==> src/rtl/tty_pkg.sv <==
// Shared PDP-6 IO bus definitions: device codes, CONO/CONI bit positions,
// serial FSM state encodings and the one-hot priority-interrupt decode.
package tty_pkg;

  localparam logic [0:6] DEV_APR = 7'o000;
  localparam logic [0:6] DEV_PI  = 7'o001;
  localparam logic [0:6] DEV_PTP = 7'o020;
  localparam logic [0:6] DEV_PTR = 7'o021;
  localparam logic [0:6] DEV_TTY = 7'o024;

  localparam int CONO_TTI_CLR  = 25;
  localparam int CONO_TTO_CLR  = 26;
  localparam int CONO_TTI_SET  = 27;
  localparam int CONO_TTO_SET  = 28;
  localparam int CONI_TTI_BUSY = 29;
  localparam int CONI_TTI_FLAG = 30;
  localparam int CONI_TTO_BUSY = 31;
  localparam int CONI_TTO_FLAG = 32;
  localparam int PIA_LSB       = 33;  // pia occupies [33:35]
  localparam int DATA_MSB      = 28;  // character occupies [28:35]

  typedef enum logic [1:0] {TX_IDLE, TX_START, TX_DATA, TX_STOP} tx_state_t;
  typedef enum logic [1:0] {RX_IDLE, RX_START, RX_DATA, RX_STOP} rx_state_t;

  function automatic logic [1:7] pi_decode(input logic [0:2] chan);
    logic [1:7] req;
    req = '0;
    for (int i = 1; i <= 7; i++)
      if (int'(chan) == i) req[i] = 1'b1;
    return req;
  endfunction

endpackage

==> src/rtl/tty_if.sv <==
// PDP-6 IO bus as seen by one device: processor-driven selects/pulses and
// the device-driven ORed data and PI request lines.
interface tty_if;
  logic        iob_poweron;
  logic        iob_reset;
  logic        datao_clear;
  logic        datao_set;
  logic        cono_clear;
  logic        cono_set;
  logic        iob_fm_datai;
  logic        iob_fm_status;
  logic [3:9]  ios;
  logic [0:35] iob_out;
  logic [1:7]  pi_req;
  logic [0:35] iob_in;

  modport master (
    output iob_poweron, iob_reset, datao_clear, datao_set, cono_clear, cono_set,
           iob_fm_datai, iob_fm_status, ios, iob_out,
    input  pi_req, iob_in
  );

  modport slave (
    input  iob_poweron, iob_reset, datao_clear, datao_set, cono_clear, cono_set,
           iob_fm_datai, iob_fm_status, ios, iob_out,
    output pi_req, iob_in
  );
endinterface

==> src/rtl/tty_rx.sv <==
// Teletype 8N1 receiver: rxd synchronizer, bit-timing FSM and input buffer tib.
//   state    | meaning
//   RX_IDLE  | waiting for a falling edge on synchronized rxd
//   RX_START | half-bit wait, then re-check that the line is still low
//   RX_DATA  | sample 8 data bits at bit centres, LSB first
//   RX_STOP  | sample stop bit; high delivers the character, low drops it
module tty_rx import tty_pkg::*; #(
  parameter int BIT_CYCLES = 434
) (
  input  logic       clk,
  input  logic       reset,
  input  logic       clr,
  input  logic       rxd,
  output logic [0:7] tib,
  output logic       rx_done,
  output logic       rx_busy
);
  localparam int CW = $clog2(BIT_CYCLES);
  localparam logic [CW-1:0] CNT_BIT  = CW'(BIT_CYCLES - 1);
  localparam logic [CW-1:0] CNT_HALF = CW'(BIT_CYCLES / 2 - 1);

  logic          rxd_s1, rxd_s2, rxd_prev;
  rx_state_t     state, state_nxt;
  logic [CW-1:0] cnt, cnt_nxt;
  logic [2:0]    bit_idx, bit_idx_nxt;
  logic [0:7]    shift, shift_nxt;

  // Synchronizer flops clear to the idle-high level so a clear never fakes a start edge.
  always_ff @(posedge clk or negedge reset) begin
    if (!reset) begin
      rxd_s1   <= 1'b1;
      rxd_s2   <= 1'b1;
      rxd_prev <= 1'b1;
      state    <= RX_IDLE;
      cnt      <= '0;
      bit_idx  <= '0;
      shift    <= '0;
      tib      <= '0;
    end else if (clr) begin
      rxd_s1   <= 1'b1;
      rxd_s2   <= 1'b1;
      rxd_prev <= 1'b1;
      state    <= RX_IDLE;
      cnt      <= '0;
      bit_idx  <= '0;
      shift    <= '0;
      tib      <= '0;
    end else begin
      rxd_s1   <= rxd;
      rxd_s2   <= rxd_s1;
      rxd_prev <= rxd_s2;
      state    <= state_nxt;
      cnt      <= cnt_nxt;
      bit_idx  <= bit_idx_nxt;
      shift    <= shift_nxt;
      if (rx_done) tib <= shift;
    end
  end

  always_comb begin
    state_nxt   = state;
    cnt_nxt     = cnt;
    bit_idx_nxt = bit_idx;
    shift_nxt   = shift;
    rx_done     = 1'b0;
    unique case (state)
      RX_IDLE: begin
        if (rxd_prev && !rxd_s2) begin
          state_nxt = RX_START;
          cnt_nxt   = CNT_HALF;
        end
      end
      RX_START: begin
        if (cnt != '0) cnt_nxt = cnt - CW'(1);
        else if (rxd_s2) state_nxt = RX_IDLE;
        else begin
          state_nxt   = RX_DATA;
          cnt_nxt     = CNT_BIT;
          bit_idx_nxt = '0;
        end
      end
      RX_DATA: begin
        if (cnt != '0) cnt_nxt = cnt - CW'(1);
        else begin
          shift_nxt = {rxd_s2, shift[0:6]};
          cnt_nxt   = CNT_BIT;
          if (bit_idx == 3'd7) state_nxt = RX_STOP;
          else bit_idx_nxt = bit_idx + 3'd1;
        end
      end
      RX_STOP: begin
        if (cnt != '0) cnt_nxt = cnt - CW'(1);
        else begin
          state_nxt = RX_IDLE;
          rx_done   = rxd_s2;
        end
      end
      default: state_nxt = RX_IDLE;
    endcase
  end

  assign rx_busy = (state != RX_IDLE);

endmodule

==> src/rtl/tty.sv <==
// PDP-6 console teletype: IO bus decode (CONO/CONI/DATAO/DATAI), flags, PI
// channel and the 8N1 transmitter; the receiver lives in tty_rx.
//   state    | meaning
//   TX_IDLE  | line idle high, waiting for an accepted DATAO
//   TX_START | start bit (txd low)
//   TX_DATA  | 8 data bits from the shift register, LSB first
//   TX_STOP  | stop bit (txd high); its end completes the character
module tty import tty_pkg::*; #(
  parameter logic [0:6] DEVCODE    = DEV_TTY,
  parameter int         BIT_CYCLES = 434
) (
  input  logic  clk,
  input  logic  reset,
  tty_if.slave  iobus,
  input  logic  tti_rxd,
  output logic  tto_txd
);
  localparam int CW = $clog2(BIT_CYCLES);
  localparam logic [CW-1:0] CNT_BIT = CW'(BIT_CYCLES - 1);

  logic          sel, dev_clr, cono_set_sel, datao_go, datai_fall;
  logic [0:2]    pia;
  logic          tti_flag, tto_flag, tti_busy, tto_busy;
  logic [0:7]    tob, tob_or, tib;
  logic          fm_datai_q, rx_done, tx_done, txd_nxt;
  logic [1:7]    pi_req_q;
  logic [0:35]   iob_in_c;
  tx_state_t     tx_state, tx_state_nxt;
  logic [CW-1:0] tx_cnt, tx_cnt_nxt;
  logic [2:0]    tx_bit, tx_bit_nxt;
  logic [0:7]    tx_shift, tx_shift_nxt;
  logic          unused_iob_out;

  assign sel            = (iobus.ios == DEVCODE);
  assign dev_clr        = iobus.iob_reset | ~iobus.iob_poweron;
  assign cono_set_sel   = sel & iobus.cono_set;
  assign datao_go       = sel & iobus.datao_set & ~tto_busy;
  assign datai_fall     = sel & fm_datai_q & ~iobus.iob_fm_datai;
  assign tob_or         = tob | iobus.iob_out[DATA_MSB:35];
  assign tto_busy       = (tx_state != TX_IDLE);
  assign unused_iob_out = ^iobus.iob_out[0:24];

  tty_rx #(.BIT_CYCLES(BIT_CYCLES)) u_rx (
    .clk     (clk),
    .reset   (reset),
    .clr     (dev_clr),
    .rxd     (tti_rxd),
    .tib     (tib),
    .rx_done (rx_done),
    .rx_busy (tti_busy)
  );

  always_ff @(posedge clk or negedge reset) begin
    if (!reset) begin
      pia        <= '0;
      tti_flag   <= 1'b0;
      tto_flag   <= 1'b0;
      tob        <= '0;
      fm_datai_q <= 1'b0;
      pi_req_q   <= '0;
    end else if (dev_clr) begin
      pia        <= '0;
      tti_flag   <= 1'b0;
      tto_flag   <= 1'b0;
      tob        <= '0;
      fm_datai_q <= 1'b0;
      pi_req_q   <= '0;
    end else begin
      fm_datai_q <= iobus.iob_fm_datai;
      if (cono_set_sel) pia <= iobus.iob_out[PIA_LSB:35];
      else if (sel && iobus.cono_clear) pia <= '0;
      if (sel && iobus.datao_clear) tob <= '0;
      else if (datao_go) tob <= tob_or;
      // Completions and CONO sets take priority over any clear in the same cycle.
      if (rx_done || (cono_set_sel && iobus.iob_out[CONO_TTI_SET])) tti_flag <= 1'b1;
      else if ((cono_set_sel && iobus.iob_out[CONO_TTI_CLR]) || datai_fall) tti_flag <= 1'b0;
      if (tx_done || (cono_set_sel && iobus.iob_out[CONO_TTO_SET])) tto_flag <= 1'b1;
      else if ((cono_set_sel && iobus.iob_out[CONO_TTO_CLR]) || datao_go) tto_flag <= 1'b0;
      pi_req_q <= (tti_flag || tto_flag) ? pi_decode(pia) : '0;
    end
  end

  always_ff @(posedge clk or negedge reset) begin
    if (!reset) begin
      tx_state <= TX_IDLE;
      tx_cnt   <= '0;
      tx_bit   <= '0;
      tx_shift <= '0;
      tto_txd  <= 1'b1;
    end else if (dev_clr) begin
      tx_state <= TX_IDLE;
      tx_cnt   <= '0;
      tx_bit   <= '0;
      tx_shift <= '0;
      tto_txd  <= 1'b1;
    end else begin
      tx_state <= tx_state_nxt;
      tx_cnt   <= tx_cnt_nxt;
      tx_bit   <= tx_bit_nxt;
      tx_shift <= tx_shift_nxt;
      tto_txd  <= txd_nxt;
    end
  end

  // txd is registered from the next-state decode so the line never glitches.
  always_comb begin
    tx_state_nxt = tx_state;
    tx_cnt_nxt   = tx_cnt;
    tx_bit_nxt   = tx_bit;
    tx_shift_nxt = tx_shift;
    txd_nxt      = tto_txd;
    tx_done      = 1'b0;
    unique case (tx_state)
      TX_IDLE: begin
        if (datao_go) begin
          tx_state_nxt = TX_START;
          tx_cnt_nxt   = CNT_BIT;
          tx_shift_nxt = tob_or;
          txd_nxt      = 1'b0;
        end
      end
      TX_START: begin
        if (tx_cnt != '0) tx_cnt_nxt = tx_cnt - CW'(1);
        else begin
          tx_state_nxt = TX_DATA;
          tx_cnt_nxt   = CNT_BIT;
          tx_bit_nxt   = '0;
          txd_nxt      = tx_shift[7];
          tx_shift_nxt = {1'b0, tx_shift[0:6]};
        end
      end
      TX_DATA: begin
        if (tx_cnt != '0) tx_cnt_nxt = tx_cnt - CW'(1);
        else begin
          tx_cnt_nxt = CNT_BIT;
          if (tx_bit == 3'd7) begin
            tx_state_nxt = TX_STOP;
            txd_nxt      = 1'b1;
          end else begin
            tx_bit_nxt   = tx_bit + 3'd1;
            txd_nxt      = tx_shift[7];
            tx_shift_nxt = {1'b0, tx_shift[0:6]};
          end
        end
      end
      TX_STOP: begin
        if (tx_cnt != '0) tx_cnt_nxt = tx_cnt - CW'(1);
        else begin
          tx_state_nxt = TX_IDLE;
          tx_done      = 1'b1;
        end
      end
      default: tx_state_nxt = TX_IDLE;
    endcase
  end

  always_comb begin
    iob_in_c = '0;
    if (sel && !dev_clr) begin
      if (iobus.iob_fm_status) begin
        iob_in_c[PIA_LSB:35]   = pia;
        iob_in_c[CONI_TTO_FLAG] = tto_flag;
        iob_in_c[CONI_TTO_BUSY] = tto_busy;
        iob_in_c[CONI_TTI_FLAG] = tti_flag;
        iob_in_c[CONI_TTI_BUSY] = tti_busy;
      end
      if (iobus.iob_fm_datai) iob_in_c[DATA_MSB:35] = iob_in_c[DATA_MSB:35] | tib;
    end
  end

  assign iobus.iob_in = iob_in_c;
  assign iobus.pi_req = pi_req_q;

endmodule

==> src/flat_wrapper.sv <==
// flat-port wrapper written by rule: the top's interface ports become plain ports
module tty_flat import tty_pkg::*;
#(
  parameter logic [0:6] DEVCODE    = DEV_TTY,
  parameter int         BIT_CYCLES = 434
)
  (clk, reset, tti_rxd, tto_txd, iobus_iob_poweron, iobus_iob_reset, iobus_datao_clear, iobus_datao_set, iobus_cono_clear, iobus_cono_set, iobus_iob_fm_datai, iobus_iob_fm_status, iobus_ios, iobus_iob_out, iobus_pi_req, iobus_iob_in);
  tty_if iobus_i ();
  input  logic clk;
  input  logic reset;
  input  logic tti_rxd;
  output logic tto_txd;
  input wire logic [$bits(iobus_i.iob_poweron)-1:0] iobus_iob_poweron;
  input wire logic [$bits(iobus_i.iob_reset)-1:0] iobus_iob_reset;
  input wire logic [$bits(iobus_i.datao_clear)-1:0] iobus_datao_clear;
  input wire logic [$bits(iobus_i.datao_set)-1:0] iobus_datao_set;
  input wire logic [$bits(iobus_i.cono_clear)-1:0] iobus_cono_clear;
  input wire logic [$bits(iobus_i.cono_set)-1:0] iobus_cono_set;
  input wire logic [$bits(iobus_i.iob_fm_datai)-1:0] iobus_iob_fm_datai;
  input wire logic [$bits(iobus_i.iob_fm_status)-1:0] iobus_iob_fm_status;
  input wire logic [$bits(iobus_i.ios)-1:0] iobus_ios;
  input wire logic [$bits(iobus_i.iob_out)-1:0] iobus_iob_out;
  output wire logic [$bits(iobus_i.pi_req)-1:0] iobus_pi_req;
  output wire logic [$bits(iobus_i.iob_in)-1:0] iobus_iob_in;
  assign iobus_i.iob_poweron = iobus_iob_poweron;
  assign iobus_i.iob_reset = iobus_iob_reset;
  assign iobus_i.datao_clear = iobus_datao_clear;
  assign iobus_i.datao_set = iobus_datao_set;
  assign iobus_i.cono_clear = iobus_cono_clear;
  assign iobus_i.cono_set = iobus_cono_set;
  assign iobus_i.iob_fm_datai = iobus_iob_fm_datai;
  assign iobus_i.iob_fm_status = iobus_iob_fm_status;
  assign iobus_i.ios = iobus_ios;
  assign iobus_i.iob_out = iobus_iob_out;
  assign iobus_pi_req = iobus_i.pi_req;
  assign iobus_iob_in = iobus_i.iob_in;
  tty #(.DEVCODE(DEVCODE), .BIT_CYCLES(BIT_CYCLES)) u_core (.clk(clk), .reset(reset), .iobus(iobus_i), .tti_rxd(tti_rxd), .tto_txd(tto_txd));
endmodule
==> config.mk <==
export PLATFORM = ihp-sg13g2
export DESIGN_NAME = tty_flat
export DESIGN_NICKNAME = d
export VERILOG_FILES = /design/src/rtl/tty_pkg.sv /design/src/rtl/tty_if.sv /design/src/rtl/tty_rx.sv /design/src/rtl/tty.sv /design/src/flat_wrapper.sv
export SDC_FILE = /design/constraint.sdc
export NUM_CORES = 1
export LEC_CHECK = 0
export CAP_MARGIN = 20
export CORE_ASPECT_RATIO = 1.25
export CORE_MARGIN = 22
export CORE_UTILIZATION = 60
export CTS_CLUSTER_SIZE = 5
export DETAILED_ROUTE_END_ITERATION = 10
export DONT_BUFFER_PORTS = 1
export PLACE_DENSITY = 0.82
export SLEW_MARGIN = 20
export SYNTH_ARGS = -nofsm -noshare
export SYNTH_HDL_FRONTEND = slang
export SYNTH_SLANG_ARGS = --single-unit
export TNS_END_PERCENT = 5
==> constraint.sdc <==
create_clock -name clk -period 1.55 [get_ports clk]
set_input_delay 0.0775 -clock clk [delete_from_list [all_inputs] [get_ports clk]]
set_output_delay 0.0775 -clock clk [all_outputs]
set_load 0.02 [all_outputs]
Word level (Yosys, flattened, before mapping)

Index checks and enable logic that the tools add are counted.
W data, S select, Z words.

Bits in registers: 77
Word-level logic and storage cells: 194
Output and inout port bits: 44
Input port bits: 54

Muxes and demuxes: 87
Reductions and logical operators: 40
Add/sub/neg operators: 4
Bitwise gates (word level): 11
Eq/ne operators: 33

Operators with widths:

| kind                  | count |
|---|---|
| $mux W8               | 14 |
| $mux W9               | 10 |
| $mux W3               | 12 |
| $ne A3 B2 Y1 const B  | 12 |
| $pmux W9 S4           | 1 |
| $mux W7               | 4 |
| $pmux W9 S3           | 1 |
| $mux W1               | 26 |
| $mux W2               | 13 |
| $pmux W8 S3           | 1 |
| $reduce_and A5 Y1     | 4 |
| $eq A3 B3 Y1 const B  | 6 |
| $reduce_bool A3 Y1    | 6 |
| $reduce_bool A9 Y1    | 2 |
| $sub A9 B1 Y9 const B | 2 |
| $pmux W2 S4           | 2 |
| $pmux W3 S2           | 2 |
| $ne A3 B1 Y1 const B  | 3 |
| $eq A2 B2 Y1 const B  | 4 |
| $logic_and A1 B1 Y1   | 8 |
| $or A7 B8 Y8          | 1 |
| $or A8 B8 Y8          | 1 |
| $reduce_and A4 Y1     | 2 |
| $reduce_bool A2 Y1    | 4 |
| other kinds (18)      | 34 |

Longest topological paths before layout

Gate-level depths: netlist of run 1.

Depth after elaboration: 8
Gate-level depth with buffers: 7

Modules after synthesis

A second synthesis of run 1 with hierarchy kept.

Cell total of the unflattened synthesis: 464
Area, all modules: 7347.7 µm²

By module, submodules not included:

| module | sequential area each (µm²) | cells each | area an instance (µm²) | times used |
|---|---|---|---|---|
| tty    | 2155.5                     | 275        | 4312.4                 | 1 |
| tty_rx | 1616.6                     | 189        | 3035.3                 | 1 |

Worst setup path after synthesis of run 1

OpenSTA, ideal clock, no wires.

Path kind: flip-flop to flip-flop
From: register u_core.tx_cnt[0]
To: register u_core.tx_shift[1] in the netlist's numbering
Setup slack: 0.268 ns
Data required time: 1.428 ns
Arrival: 1.160 ns
Stages on the path, launching flop included: 7
Buffers on the path: 1
Path through: dfrbpq_1 or4_1 buf_4 nor3_2 nor3_2 a21oi_2 mux2_1

Cells in the longest elaborated chain, start to end: 3

RTL lines:

| element                         | RTL line               | RTL |
|---|---|---|
| start, declared                 | tty.sv:29              | `logic [CW-1:0] tx_cnt, tx_cnt_nxt;` |
| start signal, assigned          | tty.sv:98              | `tx_cnt <= tx_cnt_nxt;` |
| $reduce_bool A9 Y1 (*)          | tty.sv:123, tty.sv:133 |  |
| $ne A3 B2 Y1 (no line)          | --                     |  |
| $reduce_and A5 Y1 (no line) (*) | --                     |  |
| end signal, assigned            | tty.sv:100             | `tx_shift <= tx_shift_nxt;` |
| end, declared                   | tty.sv:31              | `logic [0:7] tx_shift, tx_shift_nxt;` |

Mark *: on every way between the ends. The rest lies on a longest branch, timed or not.
A chain may end at the register's enable or synchronous reset.

Worst setup path after layout of run 1

From: register u_core.u_rx.cnt[1]
To: register u_core.u_rx.bit_idx[1]

Cells in the longest elaborated chain, start to end: 3

RTL lines:

| element                         | RTL line                   | RTL |
|---|---|---|
| start, declared                 | tty_rx.sv:24               | `logic [CW-1:0] cnt, cnt_nxt;` |
| start signal, assigned          | tty_rx.sv:53               | `cnt <= cnt_nxt;` |
| $reduce_bool A9 Y1 (*)          | tty_rx.sv:74, tty_rx.sv:83 |  |
| $ne A3 B2 Y1 (no line)          | --                         |  |
| $reduce_and A5 Y1 (no line) (*) | --                         |  |
| end signal, assigned            | tty_rx.sv:54               | `bit_idx <= bit_idx_nxt;` |
| end, declared                   | tty_rx.sv:25               | `logic [2:0] bit_idx, bit_idx_nxt;` |

Marked as above.

==> results of run 1 <==
==> placed cells by master (no fill, tap or decap), types with 2 or more instances in the layout <==
cell type      netlist  final
dfrbpq_1            77     77
nor2_1              51     51
nand2_1             48     48
a21oi_1             39     39
nor3_1              30     30
buf_1               44     29
tielo                1     28
o21ai_1             22     22
a22oi_1             19     19
inv_1               15     18
buf_8                0     16
nand3_1             13     13
a21o_1              13     13
dlygate4sd3_1        0     13
nor2b_1             12     12
or2_1               11     11
nand2b_1             9      9
mux2_1               9      9
and2_1               8      8
and3_1               7      7
nor4_1               5      5
nand4_1              5      5
a221oi_1             5      5
nor3_2               3      3
nand3b_1             3      3
nor2_2               2      2
or3_1                2      2
or3_2                2      2
==> metal layers <==
layer | vias to the layer above | share of wire [%]
Metal1 | 1705 | -
Metal2 | 1520 | 54
Metal5 | - | 0.059
Metal4 | 2 | 4.3
Metal3 | 108 | 42
==> cells by family (layout without fill, tap and decap cells) <==
| group | Yosys count | after routing | share of synthesized area [%] |
|---|---|---|---|
| AOI/OAI and AO/OA | 99 | 99 | 13.8 |
| xor gates and xnor gates | 1 | 1 | 0.198 |
| buffers and inverters | 65 | 78 | 6.50 |
| DFF | 77 | 77 | 51.4 |
| muxes | 9 | 9 | 2.22 |
| other | 1 | 28 | 0.0988 |
| and+or+nand+nor | 215 | 215 | 25.8 |
==> report_power, final <==
group	switching (mW)	internal [mW]	total, mW
clock network	0.508	0.783	1.29
registers	0.0132	2.71	2.73
logic	0.137	0.0746	0.212
==> sequential cells by signal, indices dropped and copies added, names as in the netlist, 2 cells and up <==
register             cells
u_core.tx_cnt            9
u_core.u_rx.cnt          9
u_core.tob               8
u_core.tx_shift          8
u_core.u_rx.shift        8
u_core.u_rx.tib          8
u_core.iobus.pi_req      7
u_core.pia               3
u_core.tx_bit            3
u_core.u_rx.bit_idx      3
u_core.tx_state          2
u_core.u_rx.state        2
==> cell type report <==
type,instances,area [µm²]
clock buffer,17,392
clock inverter,3,16.3
fill,563,3880
inverter,15,81.6
multi-input combinational,324,3090
sequential,77,3770
tie,28,203
timing repair buffer,43,468
==> critical path: cells and delay by family (launching register included) <==
| family | cells | cell delay, ps |
|---|---|---|
| compound gates | 3 | 400 |
| buf+inv | 1 | 150 |
| flops | 1 | 210 |
| simple gates | 2 | 460 |
==> worst min-delay path by stage <==
stage                           startpoint                  to  slack, ps
after floorplan                    tti_rxd  u_core.u_rx.rxd_s1        130
after global placement             tti_rxd  u_core.u_rx.rxd_s1        140
after detailed placement           tti_rxd  u_core.u_rx.rxd_s1        140
after CTS                            reset    u_core.tx_bit[2]       -130
after global routing      iobus_iob_out[6]  u_core.tx_shift[1]          4
final                       iobus_cono_set     u_core.tto_flag         10
==> synth_stat cells (9+ instances only) <==
cell / instances / area, µm²
nor2_1: 51 / 370
a22oi_1: 19 / 206
nor3_1: 30 / 272
o21ai_1: 22 / 200
a21o_1: 13 / 165
nand3_1: 13 / 118
dfrbpq_1: 77 / 3770
buf_1: 44 / 319
a21oi_1: 39 / 354
mux2_1: 9 / 163
nand2_1: 48 / 348
or2_1: 11 / 99.8
inv_1: 15 / 81.6
nor2b_1: 12 / 109
nand2b_1: 9 / 81.6
==> repair_timing <==
action	4_1_cts	5_1_grt
endpoints found under the hold margin	93	77
hold buffers	12	2
resized for setup	0	0
==> stage by stage <==
step	util [%]	std cells	hold WS, ps
after CTS	66.9	505	-127
final	67.4	507	14.0
after global routing	67.4	507	4.49
after global placement	61.8	473	136
after floorplan	-	494	133
after detailed placement	61.8	473	137
==> results.md, run 1 <==
- Status: finished with violations
- Failing checks: max-fanout violations
- Reg2reg setup slack: 210 ps
- Vias per inst: 6.58
- Main synth FF type: dfrbpq_1
- Number of distinct library cells after synthesis: 34
- Metal4 usage: 0.0579%
- Syn Inst Count: 467
- RSZ-0062 raised after global routing: no
- Antenna diode count: 0
- IO buf count: 0
- Clock Root Buffer: buf_4
- WL/cell: 26.6 µm
- Share of cells above drive strength 1: 5.72%
- Initial core utilization: 61.7%
- Metal2 Usage GRT: 21.4%
- Worst endpoint required time: 1770 ps
- Register bit total from synthesis: 77
- Vias in the first global route: 3,248
- Sink Count: 77
- Mapped Area: 7340 µm²
- Die H: 168 µm
- CP peak stage delay: 260 ps
- CP endpoint kind: flip-flop
- First DRT Iteration DRCs: 300
- Max Cap Viol: 0
- NumNets Final: 560
- R2R depth: 6
- Critical Path End: u_core.u_rx.bit_idx[1]
- Clock skew: 4.30 ps
- Cell area after layout: 8020 µm²
- Static Leakage: 286 nW
- Reg2reg end: u_core.u_rx.bit_idx[1]
- Tapcells: 0
- Largest net degree at the start of global routing: 78
- Crit path time final: 1340 ps
- Worst R2R Start: u_core.u_rx.cnt[1]
- Hold Violations, Final: 0
- Die area: 24,000 µm²
- H-tree lvl count: 4
- Worst Hold Class: in -> reg
- Max_slew headroom: 88.0%
- DP Area: 7350 µm²
- Row cnt: 32
- Peak VDD IR: 0.00559 V
- Worst-skew pair later-pin latency: 330 ps
- Critical path origin: u_core.u_rx.cnt[1]
- Global-route wire length before repair: 21.5 mm
- Slew @ Worst Pin: 302 ps
- Area Growth Syn to Fin: 9.22%
- Critical Path Fanout Max: 6
- Detailed Place HPWL: 10.0 mm
- Grt ovf: 0
- CORE AREA: 11,900 µm²
- IO Pins: 98
- Final setup violation count: 0
- Worst Setup Start Kind: flip-flop
- Yosys Warn Count: 1
- GR Layer Usage Metal3: 11.8%
- Ordered list of cells on the worst path: nor4_2 -> nand3_1 -> buf_1 -> o21ai_1 -> o21ai_1 -> a21o_1
- Synth Area per Inst: 15.7 µm²
- GRT busiest layer: Metal2
- CTS tree: built
- Pwr dens: 528 nW/µm²
- Die width: 143 µm
- Fmax: 747 MHz
- Final wirelength: 13.5 mm
- Sequential element share of the synthesized area: 51.4%
- Place WS: 224 ps
- Routed length on Metal3: 5.65 mm
- Tot GR Track Use: 8.07%
- Total power: 4.23 mW
- Reg clk slew, reported paths: 30 ps
- Post-CTS setup buffers: 0
- Metal4 wire length: 582 µm
- TritonCTS Buffers: 17
- Hold Path Depth: 3
- GP Congestion: 0.542
- Final setup TNS: 0 ps
- CTS Buffer Depth: 2
- Final slew viol count: 0
- Period utilization: 86.4%
- Drt drc: 0
- First-pass DRT Iterations: 4
- Initial antenna violation count: 0
- CP most frequent cell: o21ai_1
- Max-fanout violation count: 2
- Crit path kind: reg -> reg
- Final worst setup slack: 211 ps
- Antenna viol nets, final: 0
- Arrival time at the worst endpoint: 1560 ps
- CP max stage cell: nor4_2
- Metal2 wire length: 7.25 mm
- Vias: 3,335
(Power assumes the default switching activity.)
==> inputs of run 2 (changes only) <==
--- a/config.mk
+++ b/config.mk
@@ -12,6 +12,7 @@
 export CTS_CLUSTER_SIZE = 5
 export DETAILED_ROUTE_END_ITERATION = 10
 export DONT_BUFFER_PORTS = 1
+export MAX_ROUTING_LAYER = Metal4
 export PLACE_DENSITY = 0.82
 export SLEW_MARGIN = 20
 export SYNTH_ARGS = -nofsm -noshare
==> run 2 against run 1 <==
The run still ends with max-fanout violations unresolved. Clock power is essentially flat. Hold slack lost 3.0 ps. Fmax fell by 0.24%. Clock skew grew 0.81 ps. Total power hardly changed. Register-to-register slack about the same. Final cell count stayed put. Combinational power is essentially flat. Sequential cell count is the same. Via count fell by 1.2%.
==> results.md, run 2 (synthesis gave the netlist of run 1 again) <==
- Status: finished with violations
- Failing checks: max-fanout violations
- Critical path origin: u_core.u_rx.cnt[1]
- Arrival time at the worst endpoint: 1560 ps (about the same)
- Final wirelength: 13.4 mm (-0.43%)
- Worst endpoint required time: 1770 ps (about the same)
- Drt drc: 0 (unchanged)
- Fmax: 745 MHz (-0.24%)
- Area Growth Syn to Fin: 9.22% (unchanged)
- Reg area: 3770 µm² (unchanged)
- Final worst setup slack: 207 ps (-3.25 ps)
- DP Area: 7350 µm² (unchanged)
- Clock skew: 5.10 ps (+0.808 ps)
- Fill cell count: 563 (unchanged)
- Worst-skew pair later-pin latency: 340 ps (about the same)
- Crit path time final: 1340 ps (+3.25 ps)
- Hold Path Depth: 3 (unchanged)
- Reg2reg end: u_core.u_rx.bit_idx[1]
- IO buf count: 0 (unchanged)
- Peak VDD IR: 0.00546 V (-2.3%)
- Share of cells above drive strength 1: 5.72% (unchanged)
- Multi-input gate area: 3090 µm² (unchanged)
- Slew @ Worst Pin: 304 ps (+1.77 ps)
- Worst Setup Start Kind: flip-flop
- Largest net degree at the start of global routing: 78 (unchanged)
- CP endpoint kind: flip-flop
- Final slew viol count: 0 (unchanged)
- GP Congestion: 0.674 (+24%)
- Tapcells: 0 (unchanged)
- Worst Hold End: u_core.tto_flag
- Global-route wire length before repair: 21.5 mm (+0.37%)
- RSZ-0062 raised after global routing: no
- IO Pins: 98 (unchanged)
- Max Cap Viol: 0 (unchanged)
- Top flop regs: u_core.tx_cnt x9, u_core.u_rx.cnt x9
- Die width: 143 µm (unchanged)
- TritonCTS Buffers: 17 (unchanged)
- Max-fanout violation count: 2 (unchanged)
- Grt ovf: 0 (unchanged)
- First-pass DRT Iterations: 4 (unchanged)
- Critical Path Fanout Max: 6 (unchanged)
- Die H: 168 µm (unchanged)
- Cell area after layout: 8020 µm² (unchanged)
- Commonest non-fill, non-tap cell in the layout: dfrbpq_1
- Final setup TNS: 0 ps (unchanged)
- Initial antenna violation count: 0 (unchanged)
- H-tree lvl count: 4 (unchanged)
- WL/cell: 26.5 µm (-0.43%)
- CTS tree: built
- Sink Count: 77 (unchanged)
- Vias: 3,295 (-1.2%)
- Die area: 24,000 µm² (unchanged)
- Vias in the first global route: 3,251 (+0.092%)
- CTS Buffer Depth: 2 (unchanged)
- Final setup violation count: 0 (unchanged)
- Max_slew headroom: 87.9% (about the same)
- Antenna viol nets, final: 0 (unchanged)
- NumNets Final: 560 (unchanged)
- Crit path kind: reg -> reg
- Initial core utilization: 61.7% (unchanged)
- Detailed Place HPWL: 10.0 mm (unchanged)
- Hold Violations, Final: 0 (unchanged)
- Reg2reg setup slack: 210 ps (about the same)
- Antenna diode count: 0 (unchanged)
- Total power: 4.23 mW (about the same)
- Vias per inst: 6.50 (-1.2%)
- Hold_sp: iobus_cono_set
- Most frequent cells in the layout: dfrbpq_1, nor2_1, nand2_1, a21oi_1, nor3_1
- Reg clk slew, reported paths: 30 ps (about the same)
- Worst R2R Start: u_core.u_rx.cnt[1]
- Row cnt: 32 (unchanged)
- Place WS: 224 ps (unchanged)
- Pwr dens: 528 nW/µm² (about the same)
- Clock Root Buffer: buf_4
- Period utilization: 86.6% (+0.21 points)
- Worst Hold Class: in -> reg
- CORE AREA: 11,900 µm² (unchanged)
- R2R depth: 6 (unchanged)
- Static Leakage: 286 nW (unchanged)
- Tot GR Track Use: 11.1% (+3.1 points)
- First DRT Iteration DRCs: 258 (-14%)
-- run 2: cell counts in the layout (fill, tap and decap cells not counted) --
No cell type changed its count.
-- run 2: critical path, cell delays in order (launching register included) --
cell and delay, ps:
dfrbpq_1 210, nor4_2 260, nand3_1 200, buf_1 150, o21ai_1 180, o21ai_1 100
a21o_1 130
-- run 2: layout make-up --
| type | count | share of cell area [%] |
|---|---|---|
| clock buffers | 17 | 4.89 |
| repair buffers | 43 | 5.84 |
| tie cells | 28 | 2.53 |
| flip-flops and latches | 77 | 47.0 |
| multi-input cells | 324 | 38.5 |
| clock inverters | 3 | 0.204 |
| inverters | 15 | 1.02 |
-- run 2: where the power goes --
part	total [mW]	internal, mW	switching (mW)
registers	2.73	2.71	0.0134
clock network	1.29	0.783	0.509
logic	0.212	0.0746	0.137
-- run 2: worst max path at each step --
stage | to | slack [ps] | depth (start not counted)
CTS | u_core.u_rx.bit_idx[1] | 210 | 6
global placement | u_core.u_rx.cnt[3] | 270 | 6
finish | u_core.u_rx.bit_idx[1] | 210 | 6
global route | u_core.u_rx.bit_idx[1] | 110 | 6
detailed placement | u_core.u_rx.bit_idx[1] | 220 | 6
floorplan | u_core.tx_shift[1] | 270 | 6
-- run 2: repair_timing --
| item | in CTS | in global routing |
|---|---|---|
| setup buffers | 0 | 0 |
| hold buffers | 12 | 2 |
| gates resized for setup | 0 | 0 |
| hold endpoints to repair | 93 | 77 |
-- run 2: stage by stage --
stage | hold WS, ps | utilization [%] | cells
final | 11.0 | 67.4 | 507
after CTS | -127 | 66.9 | 505
after global routing | 7.89 | 67.4 | 507
after detailed placement | 137 | 61.8 | 473
after global placement | 136 | 61.8 | 473
after floorplan | 133 | - | 494
-- run 2: per-layer routing --
metal	vias to the layer above	GRT usage, %	routed length, µm
Metal1	1705	-	-
Metal2	1511	21.6	7390
Metal3	79	11.7	5640
Metal4	0	0.0579	393
Metal5	-	-	0
==> inputs of run 3 (changes only) <==
--- a/config.mk
+++ b/config.mk
@@ -8,12 +8,12 @@
 export CAP_MARGIN = 20
 export CORE_ASPECT_RATIO = 1.25
 export CORE_MARGIN = 22
-export CORE_UTILIZATION = 60
+export CORE_UTILIZATION = 40
 export CTS_CLUSTER_SIZE = 5
 export DETAILED_ROUTE_END_ITERATION = 10
 export DONT_BUFFER_PORTS = 1
 export MAX_ROUTING_LAYER = Metal4
-export PLACE_DENSITY = 0.82
+export PLACE_DENSITY = 0.59
 export SLEW_MARGIN = 20
 export SYNTH_ARGS = -nofsm -noshare
 export SYNTH_HDL_FRONTEND = slang
==> run 3 against run 2 <==
The flow still finishes with violations (max-fanout violations). Final cell count increased by 1.8%. Sequential share of layout area decreased by 2.3 points. Sequential cell count unchanged. Combinational power increased by 5%. Critical path depth unchanged. First-iteration DRC count decreased by 18%. Global-route usage decreased by 2.6 points. Core utilization decreased by 20 points. Cell area increased by 5.1%. Critical endpoint is now u_core.tx_cnt[3]. Clock power increased by 71%. Non-clock buffer count increased by 9. Largest power group unchanged. Die area increased by 35%.
==> results.md, run 3 (synthesis gave the netlist of run 1 again) <==
- Status: finished with violations
- Failing checks: max-fanout violations
- Vias per inst: 6.39 (-1.7%)
- Reg clk slew, reported paths: 30 ps (about the same)
- Grt ovf: 0 (unchanged)
- Largest net degree at the start of global routing: 44 (-44%)
- CORE AREA: 17,800 µm² (+50%)
- Top flop regs: u_core.tx_cnt x9, u_core.u_rx.cnt x9
- Tapcells: 0 (unchanged)
- Drt drc: 0 (unchanged)
- Fmax: 741 MHz (-0.54%)
- Final setup violation count: 0 (unchanged)
- CTS tree: built
- Static Leakage: 634 nW (+120%)
- Flop pwr share: 52.9% (-12 points)
- Commonest non-fill, non-tap cell in the layout: dfrbpq_1
- First DRT Iteration DRCs: 211 (-18%)
- CP endpoint kind: flip-flop
- Critical Path Fanout Max: 7 (+1)
- Sw frac: 16.0% (+0.39 points)
- Initial core utilization: 41.2% (-21 points)
- Routed length on Metal3: 7.17 mm (+27%)
- Area Growth Syn to Fin: 14.8%
- Metal2 wire length: 7.59 mm (+2.7%)
- Worst Setup Start Kind: flip-flop
- Clock skew: 5.89 ps (+0.786 ps)
- Max-fanout violation count: 1 (-1)
- Period utilization: 87.1% (+0.47 points)
- Peak VDD IR: 0.00732 V (+34%)
- Share of cells above drive strength 1: 6.20% (+0.48 points)
- Total power: 5.17 mW (+22%)
- Min Hold Slack: 57.3 ps (+46.3 ps)
- Global-route wire length before repair: 22.7 mm (+5.2%)
- GP Congestion: 0.732 (+8.6%)
- Max Cap Viol: 0 (unchanged)
- Vias in the first global route: 3,345 (+2.9%)
- Int Pwr: 4.34 mW (+22%)
- Worst-skew pair later-pin latency: 290 ps (-50 ps)
- Initial antenna violation count: 0 (unchanged)
- Worst Hold Class: in -> reg
- Antenna diode count: 0 (unchanged)
- Most frequent cells in the layout: dfrbpq_1, nor2_1, nand2_1, a21oi_1, buf_1
- Row cnt: 39 (+22%)
- Combinational share of power: 4.3% (-0.7 points)
- Final setup TNS: 0 ps (unchanged)
- Hold bufs inserted after CTS: 13 (+1)
- PostCTS Resize Cnt: 0 (unchanged)
- Metal4 wire length: 185 µm (-53%)
- Max_slew headroom: 87.3% (-0.61 points)
- Switching power: 0.826 mW (+25%)
- Final slew viol count: 0 (unchanged)
- Tot GR Track Use: 8.59% (-2.6 points)
- First-pass DRT Iterations: 4 (unchanged)
- Ordered list of cells on the worst path: or4_1 -> buf_1 -> nor4_1 -> a21oi_1 -> o21ai_1 -> a21o_1
- Clock Power Share: 42.9% (+12 points)
- WL/cell: 29.0 µm (+9.3%)
- Hold Violations, Final: 0 (unchanged)
- Clock Root Buffer: buf_8
- Die H: 195 µm (+17%)
- CP peak stage delay: 250 ps (about the same)
- NumNets Final: 569 (+1.6%)
- Crit path time final: 1350 ps (+7.31 ps)
- Die area: 32,300 µm² (+35%)
- IO Pins: 98 (unchanged)
- Crit path kind: reg -> reg
- Arrival time at the worst endpoint: 1520 ps (-40 ps)
- Detailed Place HPWL: 10.6 mm (+5.1%)
- Slew @ Worst Pin: 319 ps (+15.3 ps)
- H-tree lvl count: 4 (unchanged)
- Worst endpoint required time: 1720 ps (-50 ps)
- RSZ-0062 raised after global routing: no
- IO buf count: 0 (unchanged)
- Sink Count: 77 (unchanged)
- Antenna viol nets, final: 0 (unchanged)
- Vias: 3,297 (+0.061%)
- CP max stage cell: or4_1
- Post-CTS setup buffers: 0 (unchanged)
- CTS Buffer Depth: 2 (unchanged)
- Die width: 165 µm (+16%)
- Final wirelength: 14.9 mm (+11%)
- Final Core Density: 47.3% (-20 points)
- Pwr dens: 613 nW/µm² (+16%)
- TritonCTS Buffers: 17 (unchanged)
run 3: cell count changes in the layout (fill, tap and decap cells not counted), sizes merged:
cell	previous run	this run
buf	47	56
run 3: cell type report:
cell class / instances / area, µm²
Clock buffer: 17 / 749
Clock inverter: 3 / 16.3
Fill cell: 1037 / 9400
Inverter: 15 / 81.6
Multi-Input combinational cell: 324 / 3090
Sequential cell: 77 / 3770
Tie cell: 28 / 203
Timing Repair Buffer: 52 / 523
run 3: worst max-delay path: cells and delay by family (launching register included):
kind | cells | cell delay (ps)
flops | 1 | 230
simple gates | 2 | 500
compound gates | 3 | 390
buf+inv | 1 | 130
run 3: stage by stage:
step                setup slack (ps)  area (µm²)  instances
floorplan                        268        7540        494
global placement                 232        7360        470
detailed placement               222        7360        470
CTS                              111        8340        503
global route                    77.7        8430        516
finish                           200        8430        516
run 3: power groups by stage:
stage	clock, mW	sequential [mW]	combinational, mW
after floorplan	0	2.75	0.143
after global placement	0	2.75	0.156
after detailed placement	0	2.75	0.158
after CTS	2.24	2.73	0.207
after global routing	2.33	2.73	0.244
final	2.21	2.73	0.222
run 3: metal layers:
layer | track usage (%) | share of wire (%) | vias up
Metal1 | - | - | 1719
Metal4 | 0 | 1.2 | 0
Metal5 | - | 0 | -
Metal2 | 14.6 | 51 | 1539
Metal3 | 10.7 | 48 | 39
run 3: path summary, 6_finish.rpt:
kind                                   endpoint                from  cells after the start  slack [ps]
max                            u_core.tx_cnt[3]    u_core.tx_cnt[0]                      6         200
min                          u_core.tx_shift[5]    iobus_iob_out[2]                      3          60
max reg2reg                    u_core.tx_cnt[3]    u_core.tx_cnt[0]                      6         200
min reg2reg                  u_core.u_rx.rxd_s2  u_core.u_rx.rxd_s1                      1         250
max in group asynchronous  u_core.u_rx.shift[3]               reset                      4         440
min in group asynchronous      u_core.tx_bit[0]               reset                      2         460
